## src/rtl/ssp_pkg.sv

```systemverilog
// Shared SSP constants and types used by the receive and transmit FIFOs.
package ssp_pkg;

  localparam int unsigned SSP_WORD_W     = 8;
  localparam int unsigned SSP_FIFO_DEPTH = 4;
  localparam int unsigned SSP_FIFO_AW    = 2;

  typedef logic [SSP_WORD_W-1:0]  ssp_word_t;
  typedef logic [SSP_FIFO_AW-1:0] ssp_fifo_ptr_t;

endpackage

```

## src/rtl/ssp_fifo_ram.sv

```systemverilog
// DEPTH x WIDTH register array: synchronous write port, asynchronous read port.
module ssp_fifo_ram
  import ssp_pkg::*;
#(
  parameter int unsigned WIDTH  = SSP_WORD_W,
  parameter int unsigned DEPTH  = SSP_FIFO_DEPTH,
  parameter int unsigned ADDR_W = SSP_FIFO_AW
) (
  input  logic              i_clk,
  input  logic              i_we,
  input  logic [ADDR_W-1:0] i_waddr,
  input  logic [WIDTH-1:0]  i_wdata,
  input  logic [ADDR_W-1:0] i_raddr,
  output logic [WIDTH-1:0]  o_rdata
);

  logic [WIDTH-1:0] r_mem [DEPTH];

  // Store the incoming word at the write address.
  always_ff @(posedge i_clk) begin
    if (i_we) begin
      r_mem[i_waddr] <= i_wdata;
    end
  end

  assign o_rdata = r_mem[i_raddr];

endmodule

```

## src/rtl/ssp_rx_fifo.sv

```systemverilog
// SSP receive FIFO: SSP logic pushes words, processor pops them via the read path.
module ssp_rx_fifo
  import ssp_pkg::*;
#(
  parameter int unsigned WIDTH  = SSP_WORD_W,
  parameter int unsigned DEPTH  = SSP_FIFO_DEPTH,
  parameter int unsigned ADDR_W = SSP_FIFO_AW
) (
  input  logic             PCLK,
  input  logic             CLEAR_B,
  input  logic             PSEL,
  input  logic             PWRITE,
  output logic [WIDTH-1:0] PRDATA,
  input  logic [WIDTH-1:0] RxData,
  input  logic             RxWordValid,
  output logic             SSPRXINTR,
  output logic             RxOverrun
);

  localparam logic [ADDR_W:0] LP_FULL_COUNT = (ADDR_W+1)'(DEPTH);

  logic [ADDR_W-1:0] r_rd_ptr;
  logic [ADDR_W-1:0] r_wr_ptr;
  logic [ADDR_W:0]   r_count;
  logic              r_overrun;

  logic              w_empty;
  logic              w_full;
  logic              w_pop;
  logic              w_push;
  logic              w_ram_we;
  logic [WIDTH-1:0]  w_rdata;

  assign w_empty  = (r_count == '0);
  assign w_full   = (r_count == LP_FULL_COUNT);
  // A pop frees a slot in the same cycle, so a push at full is accepted then.
  assign w_pop    = PSEL && !PWRITE && !w_empty;
  assign w_push   = RxWordValid && (!w_full || w_pop);
  assign w_ram_we = w_push && CLEAR_B;

  ssp_fifo_ram #(
    .WIDTH  (WIDTH),
    .DEPTH  (DEPTH),
    .ADDR_W (ADDR_W)
  ) u_ram (
    .i_clk   (PCLK),
    .i_we    (w_ram_we),
    .i_waddr (r_wr_ptr),
    .i_wdata (RxData),
    .i_raddr (r_rd_ptr),
    .o_rdata (w_rdata)
  );

  // Advance pointers, track occupancy and latch the sticky overrun flag.
  always_ff @(posedge PCLK) begin
    if (!CLEAR_B) begin
      r_rd_ptr  <= '0;
      r_wr_ptr  <= '0;
      r_count   <= '0;
      r_overrun <= 1'b0;
    end else begin
      if (w_push) begin
        r_wr_ptr <= r_wr_ptr + ADDR_W'(1);
      end
      if (w_pop) begin
        r_rd_ptr <= r_rd_ptr + ADDR_W'(1);
      end
      case ({w_push, w_pop})
        2'b10:   r_count <= r_count + (ADDR_W+1)'(1);
        2'b01:   r_count <= r_count - (ADDR_W+1)'(1);
        default: r_count <= r_count;
      endcase
      if (RxWordValid && !w_push) begin
        r_overrun <= 1'b1;
      end
    end
  end

  assign PRDATA    = w_empty ? '0 : w_rdata;
  assign SSPRXINTR = w_full;
  assign RxOverrun = r_overrun;

endmodule

```

## config.mk

```make
export PLATFORM = ihp-sg13g2
export DESIGN_NAME = ssp_rx_fifo
export DESIGN_NICKNAME = d
export VERILOG_FILES = /design/src/rtl/ssp_pkg.sv /design/src/rtl/ssp_fifo_ram.sv /design/src/rtl/ssp_rx_fifo.sv
export SDC_FILE = /design/constraint.sdc
export NUM_CORES = 1
export LEC_CHECK = 0
export ABC_AREA = 1
export BUFFER_PORTS_ARGS = -buffer_cell sg13g2_buf_2
export CORE_MARGIN = 20
export CORE_UTILIZATION = 43
export CTS_CLUSTER_DIAMETER = 50
export CTS_CLUSTER_SIZE = 8
export DETAILED_ROUTE_END_ITERATION = 16
export GPL_TIMING_DRIVEN = 0
export PLACE_DENSITY = 0.68
export SYNTH_ARGS = -nofsm -noshare
export SYNTH_HDL_FRONTEND = slang
export SYNTH_SLANG_ARGS = --single-unit
```

## constraint.sdc

```tcl
create_clock -name PCLK -period 1.07 [get_ports PCLK]
set_input_delay 0 -clock PCLK [delete_from_list [all_inputs] [get_ports PCLK]]
set_output_delay 0 -clock PCLK [all_outputs]
set_load 0.1 [all_outputs]
```

==> impl_results.md, run 1 <==
* Clock power frac at 16.4%
* Slew headroom at 91.3%
* Share of cells above drive strength 1 at 24.8%
* Post-synthesis sequential area ratio at 54.5%
* Worst-path fanout max at 4
* Antenna viol nets, final at 0
* Placed cells at 313
* Final worst path period share at 103%
* Total clock sinks at 42
* Worst Path Arrival at 1.19 ns
* Starting DRT DRC Count at 90
* Tmin final at 1.10 ns
* Top-level I/O count at 23
* Wirelength per Cell at 21.8 µm
* Setup crit end kind: register
* Crit path kind: register to register
* Metal4 Use GR at 0%
* Max cap viols at 0
* Placed Area at 0.00438 mm²
* CTS buffer count at 9
* RSZ-0062 raised after global routing: true
* Largest net degree at the start of global routing at 9
* TAP cells at 0
* Crit-path max cell delay at 0.19 ns
* Initial core utilization at 44.7%
* Synth cell types at 24
* VDD IR-drop max at 7130 µV
* Clock H-tree levels at 3
* Routability cong. at 0.482
* Pre-antenna DRT Iters at 4
* Clk pin slew, worst setup/hold paths at 0.05 ns
* Leakage at 235 nW
* Die Y at 134 µm
* Worst-skew pair later-pin latency at 0.22 ns
* Final hold violation count at 0
* Violated checks: setup timing
* CTS tree: built
* Tot GR Track Use at 6.15%
* Pre-CTS WS at -0.354 ns
* Floorplan row count at 24
* CP max-delay cell: dfrbpq_2
* Post-Synthesis Cell Area at 0.00378 mm²
* Inserted Diodes at 0
* PnR worst setup slack at -0.0285 ns
* Fin nets at 360
* Worst EP required at 1.16 ns
* Finished Cell Area at 0.00527 mm²
* Endpoints failing setup at 7
* Vias per std cell at 5.14
* Max-fanout violation count at 0
* Max Transition Viols Final at 0
* Gr ovfl total at 0
* Core ar. at 0.00845 mm²
* Worst-Margin Slew at 0.218 ns
* Final Util at 62.4%
* Synthesis Warnings at 1
* Initial antenna violation count at 0
* Port bufs at 22
* Hold slack at 0.00639 ns
* Metal2 Track Usage GR at 17.5%
* Startpoint types: register
* CP top delay family: simple AND/OR/NAND/NOR gates
* Type of the most critical hold path: primary input to register
* Total Neg Setup Slack at -0.0577 ns
* Seq pwr share at 62.0%
* Post-DP HPWL at 5.13 mm
* Clock Skews at 0.00452 ns
* Die area at 0.0179 mm²
* Final wirelength at 7.65 mm
* FMAX at 910 MHz
* Mean Syn Cell Area at 15.7 µm²
* Int Power at 3.27 mW
* Psw at 0.993 mW
* PD cells at 809 mW/mm²
* Gate count of the mapped netlist at 241
* Synth-to-Final Area Change at 39.6%
* Clock Path Buffers at 2
* Layout fillers at 452
* Outcome: finished, violations left
* Worst Path Buf+Inv at 3
* Layer with the highest usage: Metal2
* Switching share of power at 23.3%
* Total Power at 4.26 mW
* Synth Register Bits at 42
* Die X at 134 µm
* Vias in the first global route at 1,878
* Root Buffer: buf_4
* Grt Metal3 use at 8.35%
* Crit path cell chain: nor2_2, nand3_1, nand2_2, nor2b_2, nand3_1, buf_8, buf_16, buf_8, o21ai_1
* Combinational power share at 21.6%
* Vias at 1,804
* Global-route wire length before repair at 12.0 mm
* DRC viols at 0
* Reg2reg setup slack at -0.03 ns
* Non-filler instance count after layout at 351
==> synth_stat cells (all sizes together) <==
library cell / number / area, µm²
nand2b: 17 / 160
buf: 10 / 161
a21oi: 19 / 172
nor2: 9 / 68.9
nor2b: 6 / 58.1
nor3: 7 / 70.8
and2: 1 / 9.07
xor2: 1 / 14.5
dfrbpq: 42 / 2060
o21ai: 41 / 372
nand3: 13 / 118
inv: 28 / 158
nand2: 46 / 348
tiehi: 1 / 7.26
==> cell type report <==
type                       instances  area, µm²  share of cell area (%)
sequential                        42       2060                    39.2
multi-input combinational        160       1480                    28.1
timing repair buffer              55        824                    15.6
tie                               42        305                    5.78
buffer                             9        250                    4.75
inverter                          28        181                    3.44
clock buffer                       9        131                    2.48
clock inverter                     6       32.7                   0.620
==> cells in the final DEF, fill, tap and decap left out, drive strengths merged <==
cell         netlist  layout
nor2               9       9
nand2b            17      17
buf               10      70
xor2               1       1
dfrbpq            42      42
dlygate4sd3        0       3
nor3               7       7
and2               1       1
o21ai             41      41
a21oi             19      19
nand3             13      13
nor2b              6       6
nand2             46      46
tiehi              1      42
inv               28      34
==> per-layer routing <==
| layer | wire length [µm] | share of wire [%] | vias to the layer above |
|---|---|---|---|
| Metal3 | 2930 | 38 | 42 |
| Metal4 | 191 | 2.5 | 0 |
| Metal5 | 0 | 0 | - |
| Metal2 | 4530 | 59 | 772 |
| Metal1 | - | - | 990 |
==> sequential cells by signal, summed over array words and instances (netlist names), named ones only <==
register	count
u_ram.r_mem	32
r_wr_ptr	2
RxOverrun	1
r_rd_ptr	2
r_count	3
==> worst min-delay path, cell delays in order <==
cell and delay, ns:
buf_2 0.06, inv_1 0.07, o21ai_1 0.07
==> repair_timing <==
action	in CTS	in global routing
setup endpoints to repair	32	45
hold buffers	3	0
resized for setup	50	27
pin swaps	9	13
endpoints found under the hold margin	3	0
setup buffers	17	9
==> cell families (layout without fill, tap and decap cells) <==
kind of cell | after synthesis | in the layout | share of synthesized area (%)
other | 1 | 42 | 0.192
and+or+nand+nor | 99 | 99 | 22.1
AOI/OAI and AO/OA | 60 | 60 | 14.4
buffers and inverters | 38 | 107 | 8.46
xor gates and xnor gates | 1 | 1 | 0.384
DFF | 42 | 42 | 54.5
==> final timing paths <==
check | to | cells past startpoint | start
worst min register to register | u_ram.r_mem[0][5] | 2 | u_ram.r_mem[0][5]
worst max register to register | u_ram.r_mem[1][0] | 9 | r_count[1]
worst max-delay path | u_ram.r_mem[1][0] | 9 | r_count[1]
worst min-delay path | u_ram.r_mem[2][4] | 3 | RxData[4]
==> power by group through the flow <==
stage          sequential (mW)  clock, mW  combinational (mW)
5_1_grt                   2.66      0.776               0.998
4_1_cts                   2.64      0.718               0.875
3_5_place_dp              2.66          0               0.716
6_report                  2.64      0.701               0.919
2_1_floorplan             2.64          0               0.569
3_3_place_gp              2.65          0               0.697
No activity file was read; power rests on OpenSTA's default activity.
==> run 2, diff against run 1 <==
Settings changed: CORE_MARGIN 20 to default, CTS_BUF_LIST from default to sg13g2_buf_4 sg13g2_buf_8.
==> run 2 against run 1 <==
Against the previous run:
- critical path type unchanged
- die area shrank 7.3%
- clock-buffer cell count is the same
- cell area grew 1.8%
- the run now ends clean
- sequential power is essentially flat
- cell count grew 1.1%
- clock skew shrank 0.00059 ns
- clock power grew 1%
- global-route usage grew 0.73 points
- total power grew 1.0%
- first-iteration DRC count grew 80%
- highest routed layer unchanged
- critical path depth is the same
- sequential share of layout area shrank 0.64 points
==> impl_results.md, run 2 (same netlist as run 1, synthesis figures left out) <==
* Outcome: finished, final reports clean
* Type of the most critical hold path: primary input to register
* Multi-input logic area at 0.00149 mm²
* Max Transition Viols Final at 0
* Grt Metal3 use at 9.99%
* Inserted Diodes at 0
* Floorplan row count at 24
* CTS tree: built
* RSZ-0062 raised after global routing: true
* Worst-path fanout max at 8
* CP endpoint: u_ram.r_mem[1][1]
* Gr ovfl total at 0
* Tot GR Track Use at 6.88%
* Synth-to-Final Area Change at 42.0%
* Post-DP HPWL at 5.18 mm
* Final hold violation count at 0
* Critical R2R Capture: u_ram.r_mem[1][1]
* TAP cells at 0
* Layer with the highest usage: Metal2
* Final worst path period share at 99.2%
* Largest net degree at the start of global routing at 9
* Clk pin slew, worst setup/hold paths at 0.05 ns
* Vias at 1,912
* CTS buffer count at 9
* Wirelength per Cell at 22.2 µm
* Worst r2r src: r_count[1]
* FMAX at 942 MHz
* Startpoint types: register
* Clock H-tree levels at 3
* Clock Path Buffers at 2
* Root Buffer: buf_4
* Metal4 Use GR at 0.750%
* Finished Cell Area at 0.00536 mm²
* Total clock sinks at 42
* Fin nets at 364
* Placed cells at 313
* PD cells at 803 mW/mm²
* Max cap viols at 0
* Die area at 0.0166 mm²
* Crit-path max cell delay at 0.20 ns
* Starting DRT DRC Count at 162
* Reg2reg setup slack at 0.008 ns
* Die Y at 129 µm
* Biggest register: u_ram.r_mem
* Metal2 Track Usage GR at 17.8%
* Layout fillers at 428
* Global-route wire length before repair at 12.1 mm
* Final Util at 63.5%
* Most frequent cells in the layout: 42 x tiehi, 41 x o21ai_1, 40 x nand2_1, 37 x dfrbpq_1, 29 x inv_1
* Final wirelength at 7.88 mm
* Worst EP required at 1.17 ns
* Vias in the first global route at 1,897
* DRC viols at 0
* Initial core utilization at 44.7%
* Worst-skew pair later-pin latency at 0.23 ns
* Endpoints failing setup at 0
* CP startpoint: r_count[1]
* Non-filler instance count after layout at 355
* Port bufs at 22
* Slew headroom at 91.5%
* Top flop regs: u_ram.r_mem x32, r_count x3
* PnR worst setup slack at 0.00833 ns
* Max-fanout violation count at 0
* Die X at 129 µm
* Top-level I/O count at 23
* Pre-CTS WS at -0.378 ns
* Routability cong. at 0.475
* Commonest non-fill, non-tap cell in the layout: tiehi
* Initial antenna violation count at 0
* Core ar. at 0.00845 mm²
* Register area at 0.00207 mm²
* Worst Path Arrival at 1.17 ns
* Share of cells above drive strength 1 at 25.9%
* Clock Skews at 0.00393 ns
* Pre-antenna DRT Iters at 4
* Tmin final at 1.06 ns
* Setup crit end kind: register
* Flip-flop count of the largest register after layout at 32
* Antenna viol nets, final at 0
* Worst-Margin Slew at 0.214 ns
* Crit path cell chain: nor2_2, nand3_1, nand2_2, nor2b_2, nand3_1, buf_8, buf_16, buf_16, o21ai_1
* Hold slack at 0.0160 ns
* Placed Area at 0.00438 mm²
* Crit path kind: register to register
* VDD IR-drop max at 6030 µV
* CP max-delay cell: dfrbpq_2
* Leakage at 234 nW
* Vias per std cell at 5.39
* FF-to-FF path depth at 9
run 2: power by group:
| group | switching (mW) | internal [mW] |
|---|---|---|
| sequential | 0.105 | 2.54 |
| clock | 0.383 | 0.326 |
| combinational | 0.533 | 0.416 |
| total | 1.02 | 3.28 |
run 2: per-stage QoR:
stage | power, mW | setup TNS, ns
2_1_floorplan | 3.21 | 0
3_3_place_gp | 3.35 | -0.231
3_5_place_dp | 3.38 | -6.94
4_1_cts | 4.24 | -0.00562
5_1_grt | 4.49 | -0.985
6_report | 4.31 | 0
run 2: final cells by class:
cell class,count,share of cell area (%)
Inverter,28,3.42
Multi-Input combinational cell,160,27.7
Sequential cell,42,38.5
Buffer,9,4.43
Clock inverter,6,0.609
Tie cell,42,5.68
Clock buffer,9,2.44
Timing Repair Buffer,59,17.2
run 2: per-layer routing:
| metal | wire (µm) | vias up |
|---|---|---|
| Metal5 | 0 | - |
| Metal4 | 387 | 0 |
| Metal3 | 3080 | 51 |
| Metal2 | 4410 | 864 |
| Metal1 | - | 997 |
run 2: worst min-delay path by stage:
| stage | startpoint | to | slack [ns] | cells past startpoint |
|---|---|---|---|---|
| 2_1_floorplan | CLEAR_B | r_count[2] | 0.09 | 2 |
| 3_3_place_gp | CLEAR_B | r_count[2] | 0.18 | 3 |
| 3_5_place_dp | CLEAR_B | r_count[2] | 0.18 | 3 |
| 4_1_cts | RxData[0] | u_ram.r_mem[1][0] | 0.01 | 3 |
| 5_1_grt | RxData[7] | u_ram.r_mem[3][7] | 0.008 | 3 |
| 6_report | RxData[0] | u_ram.r_mem[1][0] | 0.02 | 3 |
run 2: critical path: cells and delay by family (launching register included):
kind	cells	cell delay [ns]
compound gates	1	0.08
buf+inv	3	0.25
flops	1	0.20
simple gates	5	0.41
run 2: what timing repair did:
item,4_1_cts,5_1_grt
endpoints found under the setup margin,34,45
gates resized for setup,52,33
pin swaps,11,17
gates cloned,0,0
endpoints found under the hold margin,8,0
setup buffers,14,7
hold buffers,8,0
==> run 3, diff against run 2 <==
Settings changed: CELL_PAD_IN_SITES_DETAIL_PLACEMENT from default to 0, CELL_PAD_IN_SITES_GLOBAL_PLACEMENT from default to 1, PLACE_DENSITY 0.68 to 0.81.
==> run 3 against run 2 <==
Against the previous run:
- via count shrank 5.1%
- maximum frequency shrank 0.38%
- worst setup slack lost 0.0041 ns
- critical path depth shrank 2
- total power shrank 0.85%
- clock skew is essentially flat
- sequential share of layout area grew 0.20 points
==> impl_results.md, run 3 (same netlist as run 1, synthesis figures left out) <==
* Multi-input logic area at 0.00147 mm²
* Gr ovfl total at 0
* Root Buffer: buf_4
* Placed Area at 0.00438 mm²
* Switching share of power at 23.3%
* Core ar. at 0.00845 mm²
* Type of the most critical hold path: primary input to register
* Crit-path max cell delay at 0.23 ns
* Leakage at 234 nW
* Worst-path fanout max at 8
* Setup crit end kind: primary output
* VDD IR-drop max at 12,500 µV
* Initial antenna violation count at 0
* Seq pwr share at 62.1%
* Vias per std cell at 5.16
* Slew headroom at 91.4%
* Die X at 129 µm
* Most frequent cells in the layout: 42 x tiehi, 41 x o21ai_1, 40 x nand2_1, 38 x dfrbpq_1, 30 x inv_1
* Crit path cell chain: inv_8, buf_16, buf_16, nand2b_1, nand3_1, a21oi_2, buf_8
* Worst EP required at 1.07 ns
* Max cap viols at 0
* Finished Cell Area at 0.00533 mm²
* Clock Path Buffers at 2
* Crit path kind: register to primary output
* Floorplan row count at 24
* Worst-skew pair later-pin latency at 0.23 ns
* Layout fillers at 437
* Max-fanout violation count at 0
* Most frequent CP cell: buf_16
* TAP cells at 0
* Fin nets at 361
* Antenna viol nets, final at 0
* Post-DP HPWL at 5.14 mm
* Total clock sinks at 42
* Biggest register: u_ram.r_mem
* Int Power at 3.27 mW
* Endpoints failing setup at 0
* Die area at 0.0166 mm²
* Clock power frac at 16.3%
* Vias at 1,815
* Final wirelength at 7.49 mm
* Final worst path period share at 99.6%
* Startpoint types: register
* Clock Skews at 0.00348 ns
* Synth-to-Final Area Change at 41.2%
* FMAX at 938 MHz
* Vias in the first global route at 1,812
* Port bufs at 22
* DRC viols at 0
* Inserted Diodes at 0
* Flip-flop count of the largest register after layout at 32
* Final hold violation count at 0
* Share of cells above drive strength 1 at 24.7%
* Total Power at 4.27 mW
* Top flop regs: u_ram.r_mem x32, r_count x3
* Combinational power share at 21.6%
* Largest net degree at the start of global routing at 9
* Tmin final at 1.07 ns
* Psw at 0.995 mW
* Routability cong. at 0.457
* Global-route wire length before repair at 11.2 mm
* Starting DRT DRC Count at 103
* Initial core utilization at 44.7%
* Register area at 0.00206 mm²
* Pre-antenna DRT Iters at 4
* Wirelength per Cell at 21.3 µm
* Top-level I/O count at 23
* Pre-CTS WS at -0.365 ns
* Clock H-tree levels at 3
* PD cells at 801 mW/mm²
* Worst-Margin Slew at 0.215 ns
* Worst Path Arrival at 1.07 ns
* Clk pin slew, worst setup/hold paths at 0.04 ns
* CP max-delay cell: dfrbpq_2
* Die Y at 129 µm
* RSZ-0062 raised after global routing: true
* Tot GR Track Use at 6.37%
* Commonest non-fill, non-tap cell in the layout: tiehi
* CTS tree: built
* Max Transition Viols Final at 0
* CTS buffer count at 9
* PnR worst setup slack at 0.00425 ns
* Outcome: finished, final reports clean
[run 3: path summary, 6_finish.rpt]
kind	depth (start not counted)	slack (ns)	end	from
hold / removal	3	0.01	u_ram.r_mem[2][5]	RxData[5]
hold reg to reg	2	0.28	RxOverrun	RxOverrun
setup / recovery	7	0.004	PRDATA[4]	register
setup reg to reg	9	0.01	u_ram.r_mem[1][2]	r_count[1]
[run 3: cell type report]
class | instances | area share, %
tie cells | 42 | 5.72
flip-flops and latches | 42 | 38.7
multi-input cells | 160 | 27.6
clock inverters | 6 | 0.613
plain buffers | 9 | 4.87
repair buffers | 56 | 16.6
inverters | 28 | 3.40
clock buffers | 9 | 2.45
[run 3: power groups by stage]
stage	Combinational, mW	Clock, mW	Sequential (mW)
finish	0.924	0.696	2.65
global route	0.999	0.777	2.67
CTS	0.863	0.715	2.64
detailed placement	0.717	0	2.66
global placement	0.700	0	2.66
floorplan	0.569	0	2.64
[run 3: metrics by stage]
stage | instances | hold WS [ns] | setup TNS (ns) | util, %
final | 352 | 0.00961 | 0 | 63.1
after global routing | 352 | 0.00985 | -0.915 | 63.1
after CTS | 344 | 0.00109 | -0.101 | 59.2
after detailed placement | 313 | 0.184 | -5.90 | 51.9
after global placement | 304 | 0.182 | -0.361 | 51.1
after floorplan | 282 | 0.0858 | 0 | -
[run 3: worst max-delay path: cells and delay by family, from the launching register on]
kind	cells	cell delay (ns)
flops	1	0.23
simple gates	2	0.16
buf+inv	4	0.33
compound gates	1	0.12
[run 3: per-layer routing]
metal | part of all wire, % | up-vias | wire (µm) | GRT usage, %
Metal1 | - | 992 | - | -
Metal2 | 52 | 797 | 3910 | 15.2
Metal3 | 45 | 26 | 3380 | 10.5
Metal4 | 2.7 | 0 | 199 | 0.289
Metal5 | 0 | - | 0 | 0
[run 3: repair_timing]
| item | CTS | global route |
|---|---|---|
| resized for setup | 49 | 33 |
| endpoints found under the setup margin | 32 | 41 |
| hold buffers | 5 | 2 |
| endpoints found under the hold margin | 5 | 7 |
| setup buffers | 12 | 8 |
| pin swaps | 7 | 19 |
